### src/rtl/sap2_prog_loader_if.sv
// sap2_prog_loader_if: inbound byte stream and outbound RAM programming bus of the SAP2 loader.
interface sap2_prog_loader_if #(
   parameter int ADDR_W = 8,
   parameter int DATA_W = 12
);
   logic              in_valid;
   logic [7:0]        in_data;
   logic              in_ready;
   logic              prog;
   logic [ADDR_W-1:0] a;
   logic [DATA_W-1:0] d;
   logic              we;
   modport master (output in_valid, in_data, input in_ready, prog, a, d, we);
   modport slave (input in_valid, in_data, output in_ready, prog, a, d, we);
endinterface

### src/rtl/sap2_prog_loader.sv
// sap2_prog_loader: packs byte pairs into 12-bit words, fills SAP2 RAM from 0 up, holds the CPU in reset meanwhile.
// Define LOADER_CHECKSUM_EN to require a trailing mod-256 checksum byte (CSUM/HALT states).
module sap2_prog_loader #(
   parameter int ADDR_W = 8,
   parameter int DATA_W = 12
) (
   input  logic       clk,
   input  logic       clr,
   input  logic       start,
   input  logic [8:0] word_count,
   sap2_prog_loader_if.slave bus,
   output logic       cpu_clr,
   output logic       busy,
   output logic       done,
   output logic       err
);
`ifdef LOADER_CHECKSUM_EN
   typedef enum logic [2:0] {IDLE, HI, LO, WRITE, RELEASE, DONE, CSUM, HALT} state_t;
   localparam state_t LAST = CSUM;
`else
   typedef enum logic [2:0] {IDLE, HI, LO, WRITE, RELEASE, DONE} state_t;
   localparam state_t LAST = RELEASE;
`endif
   state_t            state, nxt;
   logic [ADDR_W-1:0] addr;
   logic [DATA_W-1:0] word;
   logic [3:0]        nib;
   logic [8:0]        rem;
   logic [7:0]        sum;
   logic              rdy, prog, we, xfer, idle_like, csum_st, csum_nxt, bad_sum;
   assign bus.in_ready = rdy;
   assign bus.prog = prog;
   assign bus.a = addr;
   assign bus.d = word;
   assign bus.we = we;
   assign xfer = bus.in_valid && rdy;
`ifdef LOADER_CHECKSUM_EN
   assign idle_like = state == IDLE || state == DONE || state == HALT;
   assign csum_st = state == CSUM;
   assign csum_nxt = nxt == CSUM;
`else
   assign idle_like = state == IDLE || state == DONE;
   assign csum_st = 1'b0;
   assign csum_nxt = 1'b0;
`endif
   assign bad_sum = csum_st && xfer && bus.in_data != sum;
   always_comb begin
      nxt = state;
      case (state)
         HI:      nxt = xfer ? LO : HI;
         LO:      nxt = xfer ? WRITE : LO;
         WRITE:   nxt = rem == 9'd1 ? LAST : HI;
         RELEASE: nxt = DONE;
`ifdef LOADER_CHECKSUM_EN
         CSUM:    nxt = xfer ? (bad_sum ? HALT : RELEASE) : CSUM;
`endif
         default: nxt = start && idle_like ? HI : state;
      endcase
   end
   always_ff @(posedge clk or posedge clr)
      if (clr) state <= IDLE;
      else state <= nxt;
   // outputs are decoded from the next state so they are registered yet aligned with the state they describe
   always_ff @(posedge clk or posedge clr) begin
      if (clr) begin
         addr    <= '0;
         word    <= '0;
         nib     <= '0;
         rem     <= '0;
         sum     <= '0;
         err     <= 1'b0;
         rdy     <= 1'b0;
         prog    <= 1'b0;
         we      <= 1'b0;
         cpu_clr <= 1'b1;
         busy    <= 1'b0;
         done    <= 1'b0;
      end else begin
         if (start && idle_like) begin
            addr <= '0;
            rem  <= word_count == 9'd0 || word_count > 9'd256 ? 9'd256 : word_count;
            sum  <= '0;
            err  <= 1'b0;
         end
         if (xfer) sum <= sum + bus.in_data;
         if (state == HI && xfer) begin
            nib <= bus.in_data[3:0];
            if (bus.in_data[7:4] != 4'd0) err <= 1'b1;
         end
         if (state == LO && xfer) word <= {nib, bus.in_data};
         if (state == WRITE) begin
            addr <= addr + ADDR_W'(1);
            rem  <= rem - 9'd1;
         end
         if (bad_sum) err <= 1'b1;
         rdy     <= nxt == HI || nxt == LO || csum_nxt;
         prog    <= nxt == HI || nxt == LO || nxt == WRITE || csum_nxt;
         we      <= nxt == WRITE;
         cpu_clr <= nxt != DONE;
         busy    <= nxt == HI || nxt == LO || nxt == WRITE || nxt == RELEASE || csum_nxt;
         done    <= nxt == DONE;
      end
   end
endmodule
### src/flat_wrapper.sv
// flat-port wrapper written by rule: the top's interface ports become plain ports
module sap2_prog_loader_flat 
#(
   parameter int ADDR_W = 8,
   parameter int DATA_W = 12
)
  (clk, clr, start, word_count, cpu_clr, busy, done, err, bus_in_valid, bus_in_data, bus_in_ready, bus_prog, bus_a, bus_d, bus_we);
  sap2_prog_loader_if #(.ADDR_W(ADDR_W), .DATA_W(DATA_W)) bus_i ();
  input  logic clk;
  input  logic clr;
  input  logic start;
  input  logic [8:0] word_count;
  output logic cpu_clr;
  output logic busy;
  output logic done;
  output logic err;
  input wire logic [$bits(bus_i.in_valid)-1:0] bus_in_valid;
  input wire logic [$bits(bus_i.in_data)-1:0] bus_in_data;
  output wire logic [$bits(bus_i.in_ready)-1:0] bus_in_ready;
  output wire logic [$bits(bus_i.prog)-1:0] bus_prog;
  output wire logic [$bits(bus_i.a)-1:0] bus_a;
  output wire logic [$bits(bus_i.d)-1:0] bus_d;
  output wire logic [$bits(bus_i.we)-1:0] bus_we;
  assign bus_i.in_valid = bus_in_valid;
  assign bus_i.in_data = bus_in_data;
  assign bus_in_ready = bus_i.in_ready;
  assign bus_prog = bus_i.prog;
  assign bus_a = bus_i.a;
  assign bus_d = bus_i.d;
  assign bus_we = bus_i.we;
  sap2_prog_loader #(.ADDR_W(ADDR_W), .DATA_W(DATA_W)) u_core (.clk(clk), .clr(clr), .start(start), .word_count(word_count), .bus(bus_i), .cpu_clr(cpu_clr), .busy(busy), .done(done), .err(err));
endmodule
### config.mk
export PLATFORM = ihp-sg13g2
export DESIGN_NAME = sap2_prog_loader_flat
export DESIGN_NICKNAME = d
export VERILOG_FILES = /design/src/rtl/sap2_prog_loader_if.sv /design/src/rtl/sap2_prog_loader.sv /design/src/flat_wrapper.sv
export SDC_FILE = /design/constraint.sdc
export NUM_CORES = 1
export LEC_CHECK = 0
export ABC_AREA = 1
export ABC_CLOCK_PERIOD_IN_PS = 1800
export BUFFER_PORTS_ARGS = -buffer_cell sg13g2_buf_2
export CORE_MARGIN = 20
export CORE_UTILIZATION = 25
export DETAILED_ROUTE_END_ITERATION = 16
export PLACE_DENSITY = 0.42
export SLEW_MARGIN = 25
export SYNTH_ARGS = -nofsm -noshare
export SYNTH_HDL_FRONTEND = slang
export SYNTH_SLANG_ARGS = --single-unit
### constraint.sdc
create_clock -name clk -period 1.8 [get_ports clk]
set_clock_uncertainty 0.15 [all_clocks]
set_input_delay 0.36 -clock clk [delete_from_list [all_inputs] [get_ports clk]]
set_output_delay 0.36 -clock clk [all_outputs]
set_load 0.01 [all_outputs]
### ihp-sg13g2_excerpts/config.mk
# From ihp-sg13g2/config.mk (excerpt)
# A value set with ?= is a default, which the design's own settings replace.
export DONT_USE_CELLS += \
sg13g2_lgcp_1 \
sg13g2_sighold \
sg13g2_slgcp_1 \
sg13g2_dfrbp_2
export CORE_MARGIN ?= 17.5
export PLACE_DENSITY ?= 0.65
export MIN_ROUTING_LAYER    ?= Metal2
export MAX_ROUTING_LAYER    ?= Metal5
### ihp-sg13g2_excerpts/tech.lef
# From ihp-sg13g2/lef/sg13g2_tech.lef (excerpt)
LAYER Metal2
  TYPE ROUTING ;
  DIRECTION VERTICAL ;
  PITCH 0.48 ;
  WIDTH 0.20 ;
END Metal2
LAYER Metal3
  TYPE ROUTING ;
  DIRECTION HORIZONTAL ;
  PITCH 0.42 ;
  WIDTH 0.20 ;
END Metal3
LAYER Metal4
  TYPE ROUTING ;
  DIRECTION VERTICAL ;
  PITCH 0.48 ;
  WIDTH 0.20 ;
END Metal4
LAYER Metal5
  TYPE ROUTING ;
  DIRECTION HORIZONTAL ;
  PITCH 0.42 ;
  WIDTH 0.20 ;
END Metal5
# From ihp-sg13g2/lef/sg13g2_stdcell.lef (excerpt)
SITE CoreSite
  CLASS CORE ;
  SIZE 0.48 BY 3.78 ;
END CoreSite
### ihp-sg13g2_excerpts/setRC.tcl
# From ihp-sg13g2/setRC.tcl (excerpt)
# Resistance in kohm and capacitance in pF, per um of wire. Final timing uses extracted values instead.
set_layer_rc -layer Metal2 -resistance 2.53519E-03 -capacitance 1.69121E-04
set_layer_rc -layer Metal3 -resistance 1.54329E-03 -capacitance 1.82832E-04
set_layer_rc -layer Metal4 -resistance 6.31424E-04 -capacitance 1.66454E-04
set_layer_rc -layer Metal5 -resistance 6.84051E-04 -capacitance 8.57431E-05
set_wire_rc -signal -resistance 2.07259E-03 -capacitance 1.73072E-04
set_wire_rc -clock -resistance 2.48603E-03 -capacitance 1.44812E-04
### ihp-sg13g2_excerpts/cells.lib
/* Excerpt of the cell library that the flow read, with its values unchanged. It holds, for a
   selection of cell families, the type with the most total area after synthesis of the first run.
   Some cells of the worst setup path after layout of the first run are included. Delay tables are
   given for some arcs of that path, cut to the rows and columns near its slews and loads. Of an
   arc's conditions, only those that set its delay on the path are kept. Other cells, attributes and
   tables are omitted. */
/* ihp-sg13g2/lib/sg13g2_stdcell_typ_1p20V_25C.lib */
library (sg13g2_stdcell_typ_1p20V_25C) {
  delay_model : table_lookup;
  capacitive_load_unit (1,pf);
  leakage_power_unit : "1pW";
  time_unit : "1ns";
  voltage_unit : "1V";
  nom_temperature : 25;
  nom_voltage : 1.2;
  operating_conditions (sg13g2_stdcell_typ_1p20V_25C) {
    process : 1;
    temperature : 25;
    voltage : 1.2;
  }
  lu_table_template (TIMING_DELAY_7x7ds1) {
    variable_1 : input_net_transition;
    variable_2 : total_output_net_capacitance;
  }
  cell (sg13g2_buf_1) {
    area : 7.2576;
    pin (X) {
      direction : "output";
      function : "A";
      timing () {
        related_pin : "A";
        timing_sense : positive_unate;
        timing_type : combinational;
        cell_fall (TIMING_DELAY_7x7ds1) {
          index_1 ("0.0186, 0.0966, 0.174");
          index_2 ("0.0234, 0.039");
          values ( \
            "0.107891, 0.142774", \
            "0.142136, 0.177085", \
            "0.163464, 0.198522" \
          );
        }
      }
    }
    pin (A) {
      direction : "input";
      capacitance : 0.00226339;
      rise_capacitance : 0.00229273;
      fall_capacitance : 0.00223405;
    }
  }
  cell (sg13g2_dfrbpq_1) {
    area : 48.9888;
    cell_leakage_power : 510.516;
    pin (Q) {
      direction : "output";
      function : "IQ";
      timing () {
        related_pin : "CLK";
        timing_sense : non_unate;
        timing_type : rising_edge;
        cell_rise (TIMING_DELAY_7x7ds1) {
          index_1 ("0.0186, 0.0966, 0.174");
          index_2 ("0.0234, 0.039");
          values ( \
            "0.221556, 0.264872", \
            "0.259702, 0.303134", \
            "0.28525, 0.328671" \
          );
        }
      }
    }
    pin (CLK) {
      direction : "input";
      capacitance : 0.00276968;
      rise_capacitance : 0.00296935;
      fall_capacitance : 0.00253673;
    }
    pin (D) {
      direction : "input";
      capacitance : 0.00141962;
      rise_capacitance : 0.00140953;
      fall_capacitance : 0.00142972;
    }
    pin (RESET_B) {
      direction : "input";
      capacitance : 0.00508666;
      rise_capacitance : 0.00509659;
      fall_capacitance : 0.00507838;
    }
    ff (IQ,IQN) {
      clear : "RESET_B'";
      clocked_on : "CLK";
      next_state : "D";
    }
  }
  cell (sg13g2_inv_1) {
    area : 5.4432;
    cell_leakage_power : 63.0032;
    pin (Y) {
      direction : "output";
      function : "!(A)";
    }
    pin (A) {
      direction : "input";
      capacitance : 0.00286745;
      rise_capacitance : 0.0029192;
      fall_capacitance : 0.00281571;
    }
  }
  cell (sg13g2_inv_4) {
    area : 10.8864;
    pin (Y) {
      direction : "output";
      function : "!(A)";
      timing () {
        related_pin : "A";
        timing_sense : negative_unate;
        timing_type : combinational;
        cell_fall (TIMING_DELAY_7x7ds1) {
          index_1 ("0.0966, 0.174, 0.3294");
          index_2 ("0.001, 0.0936");
          values ( \
            "0.0319803, 0.117677", \
            "0.0399339, 0.151627", \
            "0.0498548, 0.202455" \
          );
        }
      }
    }
    pin (A) {
      direction : "input";
      capacitance : 0.0112211;
      rise_capacitance : 0.0114223;
      fall_capacitance : 0.0110198;
    }
  }
  cell (sg13g2_nand2_2) {
    area : 10.8864;
    pin (Y) {
      direction : "output";
      function : "!(A*B)";
      timing () {
        related_pin : "A";
        timing_sense : negative_unate;
        timing_type : combinational;
        cell_rise (TIMING_DELAY_7x7ds1) {
          index_1 ("0.0186, 0.0966");
          index_2 ("0.001, 0.0468, 0.078");
          values ( \
            "0.0204448, 0.0866931, 0.130066", \
            "0.0389719, 0.129352, 0.17423" \
          );
        }
      }
    }
    pin (A) {
      direction : "input";
      capacitance : 0.00559162;
      rise_capacitance : 0.00568422;
      fall_capacitance : 0.00549903;
    }
    pin (B) {
      direction : "input";
      capacitance : 0.00571313;
      rise_capacitance : 0.00595231;
      fall_capacitance : 0.00547395;
    }
  }
  cell (sg13g2_nor2_1) {
    area : 7.2576;
    cell_leakage_power : 82.9235;
    pin (Y) {
      direction : "output";
      function : "!(A+B)";
    }
    pin (A) {
      direction : "input";
      capacitance : 0.00304068;
      rise_capacitance : 0.00301218;
      fall_capacitance : 0.00306918;
    }
    pin (B) {
      direction : "input";
      capacitance : 0.00291906;
      rise_capacitance : 0.00299277;
      fall_capacitance : 0.00284534;
    }
  }
  cell (sg13g2_nor2_2) {
    area : 10.8864;
    pin (Y) {
      direction : "output";
      function : "!(A+B)";
      timing () {
        related_pin : "A";
        timing_sense : negative_unate;
        timing_type : combinational;
        cell_rise (TIMING_DELAY_7x7ds1) {
          index_1 ("0.0966, 0.174");
          index_2 ("0.0234, 0.039, 0.0648");
          values ( \
            "0.136898, 0.183051, 0.258155", \
            "0.16073, 0.209575, 0.286174" \
          );
        }
      }
    }
    pin (A) {
      direction : "input";
      capacitance : 0.00580332;
      rise_capacitance : 0.0057576;
      fall_capacitance : 0.00584904;
    }
    pin (B) {
      direction : "input";
      capacitance : 0.00560432;
      rise_capacitance : 0.00575112;
      fall_capacitance : 0.00545751;
    }
  }
  cell (sg13g2_o21ai_1) {
    area : 9.072;
    pin (Y) {
      direction : "output";
      function : "!((A1+A2)*B1)";
      timing () {
        related_pin : "B1";
        timing_sense : negative_unate;
        timing_type : combinational;
        when : "(!A1 * A2)";
        cell_rise (TIMING_DELAY_7x7ds1) {
          index_1 ("0.0186, 0.0966");
          index_2 ("0.001, 0.0234");
          values ( \
            "0.0262113, 0.103863", \
            "0.049992, 0.147256" \
          );
        }
      }
    }
    pin (A1) {
      direction : "input";
      capacitance : 0.00337155;
      rise_capacitance : 0.00346418;
      fall_capacitance : 0.00327892;
    }
    pin (A2) {
      direction : "input";
      capacitance : 0.0033406;
      rise_capacitance : 0.00352754;
      fall_capacitance : 0.00315366;
    }
    pin (B1) {
      direction : "input";
      capacitance : 0.00320963;
      rise_capacitance : 0.00329962;
      fall_capacitance : 0.00311964;
    }
  }
}
Cells and area after synthesis of the first run, for the excerpt's cell types
cells by type
  cell              number  area of all instances (sq um)
  dfrbpq_1          43      2106.5
  inv_1             33      179.6
  nor2_1            23      166.9
  o21ai_1           18      163.3
  nor2_2            6       65.3
  nand2_2           4       43.5
  inv_4             3       32.7
  other types (23)  97      1037.7
  all cells         227     3795.6

Cell delays on the worst setup path of the routed design of the first run
With extracted wires. A load is pins plus wire; the timer also models wire resistance, so a delay can differ from the table's value at that load.

launch
  path kind = flip-flop to flip-flop
  launch clock arrival = 0.2352 ns

arcs
  cell      pins      edge in and out  wire delay to the input (ns)  input slew (ns)  load (pF)  arc delay (ns)
  dfrbpq_1  CLK -> Q  rise -> rise     0.0000                        0.0479           0.0332     0.2629
  inv_4     A -> Y    rise -> fall     0.0005                        0.1401           0.0060     0.0419
  nand2_2   A -> Y    fall -> rise     0.0000                        0.0293           0.0250     0.0594
  nor2_2    B -> Y    rise -> fall     0.0001                        0.0693           0.0215     0.0695
  buf_1     A -> X    fall -> fall     0.0002                        0.0590           0.0382     0.1582
  nor2_2    A -> Y    fall -> rise     0.0004                        0.1236           0.0426     0.2025
  inv_4     A -> Y    rise -> fall     0.0004                        0.1912           0.0364     0.0852
  o21ai_1   B1 -> Y   fall -> rise     0.0006                        0.0632           0.0067     0.0623
  nor2b_1   B_N -> Y  rise -> rise     0.0001                        0.1060           0.0022     0.1150

end of the path
  arrival time = 1.2943 ns
  required time = 1.7653 ns
  path slack = 0.4710 ns

==> impl_results.md, run 1 <==
* Synth area leaders: dfrbpq_1 (55%), inv_1 (4.7%), nor2_1 (4.4%), o21ai_1 (4.3%), nand2_1 (4.0%)
* Post-synth top area share at 0.555
* Routed WL at 7340 um
* Largest net degree at the start of global routing at 9
* Worst hold-check path type: register to register
* Synth Cell Area at 3800 um^2
* WL Metal3 at 3320 um
* RSZ-0062 raised after global routing: no
* Post-DRT Antenna Nets at 0
* Port Buffers at 47
* Max-Cap Viols at 0
* Largest family of logic cells by synthesized area: simple AND/OR/NAND/NOR gates
* Share of layout cells above drive strength 1 at 0.257
* CTS clock-pin slew for the worst setup and hold paths at 0.05 ns
* Root Buffer: buf_4
* Via count at 1653
* Worst-Margin Slew at 0.312 ns
* Final setup TNS at 0 ns
* Kind of critical path: register to register
* Syn nets at 248
* Vias in the first global route at 1746
* Cell with the most instances after synthesis: dfrbpq_1
* Top Layer Used: Metal4
* Metal2 WL at 3960 um
* Gate Count Post-Synth at 227
* Leakage at 639 nW
* Register area share after synthesis at 0.555
* Final instance area at 4430 um^2
* Row count at 31
* Initial antenna violation count at 0
* Data required, critical path at 1.77 ns
* #FFs+latches synth at 43
* Fin. max-slew vios at 0
* Max H-tree Level at 3
* Post-CTS sizing at 0
* Achievable Freq at 0.752 GHz
* Num CTS Buffers at 9
* Worst EP arrival at 1.29 ns
* Area of the multi-input gates at 1400 um^2
* Placed wire-length estimate at 5730 um
* Fin crit period at 1.33 ns
* Metal4 WL at 59 um
* Clk buf depth at 2
* Hold Fails Final Rpt at 0
* Gr ovfl total at 0
* Post-synth cell types at 30
* # fillers at 978
* Mux cell area share after synthesis at 0.0382
* Top_reg_cell synth: dfrbpq_1
* Power per cell area at 720 nW/um^2
* CTS tree: built
* # IOs at 48
* # Taps at 0
* Detailed Routing Iterations Pass 1 at 4
* Initial core utilization at 0.264
* Compound-cell area share of the yosys netlist at 0.103
* CTS sink count at 43
* Die extent in x at 163 um
* Vias per cell at 5.51
* CP Launch Type: register
* VDD IR max at 0.00870 V
* Die height at 163 um
* NumNets Final at 318
* FF+latch area at 2110 um^2
* Die area at 26600 um^2
* Status: finished, final reports clean
* Largest area contributor in the netlist: dfrbpq_1
* Routed wire length per instance at 24.5 um
* Max_slew headroom at 0.875
* Commonest cells post-synth: dfrbpq_1 (43), inv_1 (33), nor2_1 (23)
* Crit share post-route at 0.738
* Total core area at 14400 um^2
* Simple-Gate Fraction of Synth Area at 0.212
* YS warnings at 1
* Xor/xnor share of the synthesized area at 0.0153
* Avg Inst Size Synth at 16.7 um^2
* Max-fanout violation count at 0
* GPL Wtd Cong at 0.459
* Initial drt markers at 64
* First-pass GRT wire length at 11400 um
* Total track usage at 0.0394
* Critical path endpoint category: register
* Post-CTS Setup Bufs at 0
* ANT cells at 0
* Area Growth Syn to Fin at 16.8%
* Placement Cell Area at 4280 um^2
* Insertion delay to the later sink of the worst-skew pair at 0.24 ns
* Drc violations at 0
* Final setup vio count at 0
* Hold_buf cts at 0
* Crit path max fanout at 8
[worst max-delay path, stage by stage (launching register included)]
cell and delay (ns):
dfrbpq_1 0.26, inv_4 0.04, nand2_2 0.06, nor2_2 0.07, buf_1 0.16, nor2_2 0.20
inv_4 0.09, o21ai_1 0.06, nor2b_1 0.12
[report_power, final]
| group | total [mW] | switching (mW) | internal [mW] |
|---|---|---|---|
| sequential | 1.93 | 0.150 | 1.78 |
| clock | 0.419 | 0.226 | 0.192 |
| combinational | 0.846 | 0.456 | 0.391 |
[cell type report]
| type | count | area share |
|---|---|---|
| Timing Repair Buffer | 64 | 0.124 |
| Inverter | 37 | 0.0495 |
| Multi-Input combinational cell | 142 | 0.315 |
| Sequential cell | 43 | 0.475 |
| Clock buffer | 9 | 0.0295 |
| Clock inverter | 5 | 0.00614 |
[per-layer routing]
layer / vias to the layer above / track usage
Metal1: 915 / -
Metal2: 728 / 0.101
Metal3: 10 / 0.0612
Metal4: 0 / 0
Metal5: - / 0
[cell usage in the layout, fill, tap and decap left out, types with 5 or more instances in the layout]
| cell | count |
|---|---|
| mux2_1 | 8 |
| buf_1 | 16 |
| dfrbpq_1 | 43 |
| buf_4 | 9 |
| nand2_1 | 21 |
| nor2_2 | 6 |
| buf_2 | 48 |
| inv_1 | 38 |
| nor2_1 | 23 |
| nand3b_1 | 5 |
| o21ai_1 | 18 |
| nand3_1 | 12 |
| a21oi_1 | 16 |
[final timing paths]
kind / from / end / slack [ns] / depth (start not counted)
min: u_core.bus.d[0] / u_core.bus.d[0] / 0.14 / 2
min reg2reg: u_core.bus.d[0] / u_core.bus.d[0] / 0.14 / 2
max reg2reg: u_core.state[2] / u_core.bus.a[6] / 0.47 / 8
min in group asynchronous: clr / u_core.bus.a[6] / 0.22 / 2
max in group asynchronous: clr / u_core.bus.prog / 0.86 / 4
max: u_core.state[2] / u_core.bus.a[6] / 0.47 / 8
[metrics by stage]
step                std cells  hold WS [ns]  setup WS, ns  utilization  power, mW
CTS                       300         0.144         0.440        0.308       3.25
global placement          286         0.128         0.319        0.297       2.82
detailed placement        286         0.134         0.317        0.297       2.82
floorplan                 227         0.131         0.332            -       2.49
global route              300         0.136         0.344        0.308       3.39
finish                    300         0.145         0.471        0.308       3.19
[sequential cells by signal, indices dropped and copies added (netlist names)]
name                 count
u_core.bus.prog          1
u_core.rem               9
u_core.nib               4
u_core.busy              1
u_core.bus.in_ready      1
u_core.state             3
u_core.cpu_clr           1
u_core.bus.a             8
u_core.bus.d            12
u_core.err               1
u_core.done              1
u_core.bus.we            1
[kinds of logic after synthesis]
logic type	count (synthesis)
and+or+nand+nor	89
DFF	43
buffers and inverters	42
AOI/OAI and AO/OA	41
muxes	8
xor gates and xnor gates	4
(Power assumes the default switching activity.)
==> run 2: changes to the inputs <==
--- a/config.mk
+++ b/config.mk
@@ -6,12 +6,12 @@
 export NUM_CORES = 1
 export LEC_CHECK = 0
 export ABC_AREA = 1
-export ABC_CLOCK_PERIOD_IN_PS = 1800
+export ABC_CLOCK_PERIOD_IN_PS = 1100
 export BUFFER_PORTS_ARGS = -buffer_cell sg13g2_buf_2
 export CORE_MARGIN = 20
 export CORE_UTILIZATION = 25
 export DETAILED_ROUTE_END_ITERATION = 16
-export PLACE_DENSITY = 0.42
+export PLACE_DENSITY = 0.43
 export SLEW_MARGIN = 25
 export SYNTH_ARGS = -nofsm -noshare
 export SYNTH_HDL_FRONTEND = slang
==> constraint.sdc (replaced) <==
create_clock -name clk -period 1.1 [get_ports clk]
set_clock_uncertainty 0.15 [all_clocks]
set_input_delay 0.22 -clock clk [delete_from_list [all_inputs] [get_ports clk]]
set_output_delay 0.22 -clock clk [all_outputs]
set_load 0.01 [all_outputs]
==> impl_results.md, run 2 (synthesis results as in run 1) <==
* Status: finished with violations (was finished, final reports clean)
* Failing checks: setup timing
* Hold WS at 0.0229 ns (was 0.145 ns)
* Num CTS Buffers at 9 (unchanged)
* Routed wire length per instance at 22.0 um (was 24.5 um)
* Initial antenna violation count at 0 (unchanged)
* # Taps at 0 (unchanged)
* Crit path largest cell delay at 0.21 ns (was 0.26 ns)
* Worst hold-check path type: input port to register (was register to register)
* Gr ovfl total at 0 (unchanged)
* VDD IR max at 0.0162 V (was 0.00870 V)
* Vias per cell at 5.14 (was 5.51)
* Crit path max fanout at 6 (was 8)
* Placement Cell Area at 4700 um^2 (was 4280 um^2)
* Total track usage at 0.0416 (was 0.0394)
* Root Buffer: buf_4 (unchanged)
* FF-to-FF Start: u_core.state[2] (unchanged)
* Most common cell after layout, fill and taps aside: buf_2 (unchanged)
* Via count at 1824 (was 1653)
* Power per cell area at 1130 nW/um^2 (was 720 nW/um^2)
* Crit-path most repeated cell: inv_4
* Die height at 163 um (unchanged)
* Worst Min Path Start: bus_in_data[1] (was u_core.bus.d[0])
* Routed WL at 7820 um (was 7340 um)
* Achievable Freq at 0.880 GHz (was 0.752 GHz)
* First-pass GRT wire length at 12100 um (was 11400 um)
* ANT cells at 0 (unchanged)
* GPL Wtd Cong at 0.459 (about the same)
* Initial drt markers at 48 (was 64)
* Fin. max-slew vios at 0 (unchanged)
* Hold Path End: u_core.nib[1] (was u_core.bus.d[0])
* Finished Core Util at 0.353 (was 0.308)
* Total core area at 14400 um^2 (unchanged)
* Max H-tree Level at 3 (unchanged)
* Reg2reg setup slack at -0.04 ns (was 0.47 ns)
* WP buf/inv at 4 (was 3)
* Max_slew headroom at 0.923 (was 0.875)
* CP Launch Type: register (unchanged)
* Clk buf depth at 2 (unchanged)
* Initial core utilization at 0.264 (unchanged)
* Total power at 5.75 mW (was 3.19 mW)
* CTS clock-pin slew for the worst setup and hold paths at 0.05 ns (about the same)
* Setup ws final at -0.0367 ns (was 0.471 ns)
* Worst-path cell chain: inv_4, nand2_2, nand3_1, buf_8, inv_4, nor2_2, inv_4, o21ai_1, nor2b_1 (was inv_4, nand2_2, nor2_2, buf_1, nor2_2, inv_4, o21ai_1, nor2b_1)
* Slowest-stage cell, CP: dfrbpq_2 (was dfrbpq_1)
* CTS tree: built (unchanged)
* Insertion delay to the later sink of the worst-skew pair at 0.24 ns (about the same)
* Final setup vio count at 15 (was 0)
* Port Buffers at 47 (unchanged)
* Metal2 WL at 4300 um (was 3960 um)
* Data required, critical path at 1.07 ns (was 1.77 ns)
* Vias in the first global route at 1920 (was 1746)
* R2R cell count at 9 (was 8)
* Number of flip-flops in the largest register at 12 (unchanged)
* Top delay family on crit path: simple AND/OR/NAND/NOR gates (unchanged)
* WL Metal3 at 3460 um (was 3320 um)
* Row count at 31 (unchanged)
* CTS sink count at 43 (unchanged)
* Share of layout cells above drive strength 1 at 0.338 (was 0.257)
* Worst-Margin Slew at 0.193 ns (was 0.312 ns)
* Die extent in x at 163 um (unchanged)
* Critical path endpoint category: register (unchanged)
* Kind of critical path: register to register (unchanged)
* Die area at 26600 um^2 (unchanged)
* Final instance area at 5080 um^2 (was 4430 um^2)
* Hold Fails Final Rpt at 0 (unchanged)
* Detailed Routing Iterations Pass 1 at 4 (unchanged)
* Placed wire-length estimate at 5960 um (was 5730 um)
* NumNets Final at 371 (was 318)
* Worst EP arrival at 1.10 ns (was 1.29 ns)
* Leakage at 606 nW (was 639 nW)
* Largest net degree at the start of global routing at 9 (unchanged)
* # IOs at 48 (unchanged)
* Area Growth Syn to Fin at 33.9% (was 16.8%)
* Fin crit period at 1.14 ns (was 1.33 ns)
* RSZ-0062 raised after global routing: yes (was no)
* Reg2reg end: u_core.bus.a[6] (unchanged)
* Hold Path Depth at 3 (was 2)
* Post-DRT Antenna Nets at 0 (unchanged)
* Most frequent cells in the layout: buf_2 (56), buf_1 (50), inv_1 (35) (was buf_2 (48), dfrbpq_1 (43), inv_1 (38))
* Max-Cap Viols at 0 (unchanged)
* Crit share post-route at 1.03 (was 0.738)
* Drc violations at 0 (unchanged)
* Metal4 WL at 61 um (was 59 um)
* Max-fanout violation count at 0 (unchanged)
==> run 2: changes by cell type in the layout (fill, tap and decap cells not counted), moves of 8 or more <==
cell      before  now
buf_2         48   56
dfrbpq_1      43   34
buf_1         16   50
dfrbpq_2       0    9
buf_8          0    8
==> run 2: layer usage <==
layer / up-vias / global-route usage / part of all wire
Metal4: 0 / 0 / 0.0078
Metal2: 789 / 0.105 / 0.55
Metal3: 10 / 0.0661 / 0.44
Metal5: - / 0 / 0
Metal1: 1025 / - / -
==> run 2: tightest hold or removal path, delay by kind of cell <==
kind / cells / cell delay (ns)
buffers and inverters: 2 / 0.11
AO/OA/AOI/OAI: 1 / 0.05
==> run 2: power by group <==
group / internal, mW / switching [mW]
sequential: 2.93 / 0.201
clock: 0.335 / 0.384
combinational: 0.981 / 0.921
==> run 2: stage by stage <==
step	TNS, ns	setup slack, ns	std cells
4_1_cts	-0.119	-0.0271	347
5_1_grt	-1.79	-0.114	355
2_1_floorplan	0	0.0134	227
3_5_place_dp	-1.71	-0.113	327
3_3_place_gp	-1.94	-0.128	327
6_report	-0.267	-0.0367	355
==> run 2: final cells by class <==
cell class	instances	area, um^2
Sequential cell	43	2120
Inverter	37	225
Timing Repair Buffer	117	1120
Clock inverter	5	27.2
Multi-Input combinational cell	142	1440
Clock buffer	11	145
Fill cell	961	9320
==> run 2: worst max-delay path by stage <==
stage,start,to,slack [ns],depth (start not counted)
4_1_cts,u_core.state[2],u_core.rem[4],-0.03,9
3_3_place_gp,start,u_core.bus.a[6],-0.13,10
6_report,u_core.state[2],u_core.bus.a[6],-0.04,9
2_1_floorplan,u_core.state[2],u_core.bus.a[6],0.01,9
3_5_place_dp,start,u_core.bus.a[6],-0.11,10
5_1_grt,u_core.state[2],u_core.busy,-0.11,10
==> run 2: repair_timing <==
item,4_1_cts,5_1_grt
pin swaps,2,9
endpoints found under the setup margin,21,38
hold buffers,0,1
gates cloned,0,0
hold endpoints to repair,0,1
setup buffers,4,8
resized for setup,8,22
==> run 3: changes to the inputs <==
--- a/config.mk
+++ b/config.mk
@@ -11,7 +11,7 @@
 export CORE_MARGIN = 20
 export CORE_UTILIZATION = 25
 export DETAILED_ROUTE_END_ITERATION = 16
-export PLACE_DENSITY = 0.43
+export PLACE_DENSITY = 0.46
 export SLEW_MARGIN = 25
 export SYNTH_ARGS = -nofsm -noshare
 export SYNTH_HDL_FRONTEND = slang
==> impl_results.md, run 3 (synthesis results as in run 1) <==
* Status: finished with violations (unchanged)
* Failing checks: setup timing (unchanged)
* CP Launch Type: register (unchanged)
* Metal4 WL at 30 um (was 61 um)
* Root Buffer: buf_4 (unchanged)
* ANT cells at 0 (unchanged)
* Kind of critical path: register to register (unchanged)
* RSZ-0062 raised after global routing: yes (unchanged)
* Clk buf depth at 2 (unchanged)
* Power per cell area at 1140 nW/um^2 (was 1130 nW/um^2)
* Comb power frac at 0.322 (was 0.331)
* VDD IR max at 0.0158 V (was 0.0162 V)
* Setup ws final at -0.0330 ns (was -0.0367 ns)
* Crit share post-route at 1.03 (about the same)
* R2R cell count at 10 (was 9)
* Reg2reg end: u_core.busy (was u_core.bus.a[6])
* Hold Path End: u_core.nib[2] (was u_core.nib[1])
* CTS sink count at 43 (unchanged)
* Initial drt markers at 40 (was 48)
* # Taps at 0 (unchanged)
* Worst EP arrival at 1.09 ns (was 1.10 ns)
* Via count at 1776 (was 1824)
* Vias in the first global route at 1980 (was 1920)
* Fin crit period at 1.13 ns (was 1.14 ns)
* Worst-Margin Slew at 0.239 ns (was 0.193 ns)
* Max_slew headroom at 0.905 (was 0.923)
* FF-to-FF Start: u_core.state[2] (unchanged)
* Leakage at 609 nW (was 606 nW)
* Reg power frac at 0.554 (was 0.544)
* GPL Wtd Cong at 0.468 (was 0.459)
* Final setup TNS at -0.168 ns (was -0.267 ns)
* Number of flip-flops in the largest register at 12 (unchanged)
* Detailed Routing Iterations Pass 1 at 4 (unchanged)
* Row count at 31 (unchanged)
* Hold WS at 0.0267 ns (was 0.0229 ns)
* Port Buffers at 47 (unchanged)
* NumNets Final at 364 (was 371)
* # IOs at 48 (unchanged)
* Internal power at 4.15 mW (was 4.24 mW)
* Post-DRT Antenna Nets at 0 (unchanged)
* # fillers at 978 (was 961)
* CTS tree: built (unchanged)
* Hold_buf cts at 0 (unchanged)
* Die extent in x at 163 um (unchanged)
* Initial core utilization at 0.264 (unchanged)
* Num CTS Buffers at 9 (unchanged)
* Achievable Freq at 0.883 GHz (was 0.880 GHz)
* Final setup vio count at 10 (was 15)
* Area Growth Syn to Fin at 30.4% (was 33.9%)
* Max-fanout violation count at 0 (unchanged)
* Routed wire length per instance at 21.7 um (was 22.0 um)
* First-pass GRT wire length at 12000 um (was 12100 um)
* Max-Cap Viols at 0 (unchanged)
* Worst Min Path Start: bus_in_data[2] (was bus_in_data[1])
* Switching share of total power at 0.260 (was 0.262)
* Drc violations at 0 (unchanged)
* Switching Power at 1.46 mW (was 1.51 mW)
* Metal2 WL at 4300 um (unchanged)
* Total track usage at 0.0408 (was 0.0416)
* Initial antenna violation count at 0 (unchanged)
* CTS clock-pin slew for the worst setup and hold paths at 0.05 ns (about the same)
* Reg2reg setup slack at -0.03 ns (was -0.04 ns)
* Clock share of power at 0.123 (was 0.125)
* Gr ovfl total at 0 (unchanged)
* Most frequent cells in the layout: buf_2 (60), buf_1 (47), dfrbpq_1 (38) (was buf_2 (56), buf_1 (50), inv_1 (35))
* WL Metal3 at 3230 um (was 3460 um)
* Total core area at 14400 um^2 (unchanged)
* Die area at 26600 um^2 (unchanged)
* Hold Fails Final Rpt at 0 (unchanged)
* Die height at 163 um (unchanged)
* Fin. max-slew vios at 0 (unchanged)
* Critical path endpoint category: register (unchanged)
* Vias per cell at 5.10 (was 5.14)
* Placed wire-length estimate at 5970 um (was 5960 um)
* Routed WL at 7560 um (was 7820 um)
* Crit path max fanout at 5 (was 6)
* Worst hold-check path type: input port to register (unchanged)
* Max H-tree Level at 3 (unchanged)
* Hold Path Depth at 3 (unchanged)
* Share of layout cells above drive strength 1 at 0.325 (was 0.338)
* Insertion delay to the later sink of the worst-skew pair at 0.23 ns (was 0.24 ns)
* Post-place setup slack at -0.115 ns (was -0.113 ns)
* Most common cell after layout, fill and taps aside: buf_2 (unchanged)
* Data required, critical path at 1.06 ns (was 1.07 ns)
* Largest net degree at the start of global routing at 9 (unchanged)
run 3: cell types whose count changed in the layout (fill, tap and decap cells not counted), sizes merged:
cell,before,now
buf,127,121
dlygate4sd3,1,0
run 3: worst max path at each step:
stage | cells past startpoint | slack [ns] | startpoint | end
3_3_place_gp | 10 | -0.12 | start | u_core.bus.a[6]
6_report | 10 | -0.03 | u_core.state[2] | u_core.busy
3_5_place_dp | 10 | -0.11 | start | u_core.bus.a[6]
4_1_cts | 10 | -0.03 | u_core.state[2] | u_core.busy
5_1_grt | 10 | -0.1 | u_core.state[2] | u_core.busy
2_1_floorplan | 9 | 0.01 | u_core.state[2] | u_core.bus.a[6]
run 3: per-layer routing:
metal	vias to the layer above	part of all wire	GRT usage
Metal5	-	0.00053	0
Metal1	1011	-	-
Metal3	9	0.43	0.0650
Metal4	2	0.0040	0
Metal2	754	0.57	0.102
run 3: repair_timing:
item	4_1_cts	5_1_grt
resized for setup	10	14
pin swaps	4	3
setup endpoints to repair	22	35
setup buffers	7	2
run 3: final cells by class:
class / count / area (um^2) / area share
inverters: 37 / 229 / 0.0462
flip-flops and latches: 43 / 2120 / 0.428
clock inverters: 5 / 27.2 / 0.00550
repair buffers: 110 / 989 / 0.200
clock buffers: 11 / 145 / 0.0293
multi-input cells: 142 / 1440 / 0.292
run 3: stage by stage:
stage          area, um^2   util  total power [mW]  cells
2_1_floorplan        3800      -              4.08    227
3_3_place_gp         4620  0.321              4.84    323
3_5_place_dp         4620  0.321              4.84    323
4_1_cts              4880  0.339              5.63    346
5_1_grt              4950  0.344              5.97    348
6_report             4950  0.344              5.62    348
run 3: power by group through the flow:
stage,clock network (mW),logic [mW],registers (mW)
5_1_grt,0.782,2.02,3.17
6_report,0.692,1.81,3.11
2_1_floorplan,0,0.885,3.20
4_1_cts,0.720,1.79,3.12
3_5_place_dp,0,1.71,3.14
3_3_place_gp,0,1.69,3.14
run 3: critical path: stages (launching register included):
cell and delay [ns]:
dfrbpq_2 0.21, inv_4 0.03, nand2_2 0.06, nand3_1 0.07
buf_8 0.09, nand2_2 0.04, nor2_2 0.07, nand2_2 0.07
nand2_2 0.04, nand3_1 0.12, nand3_1 0.06
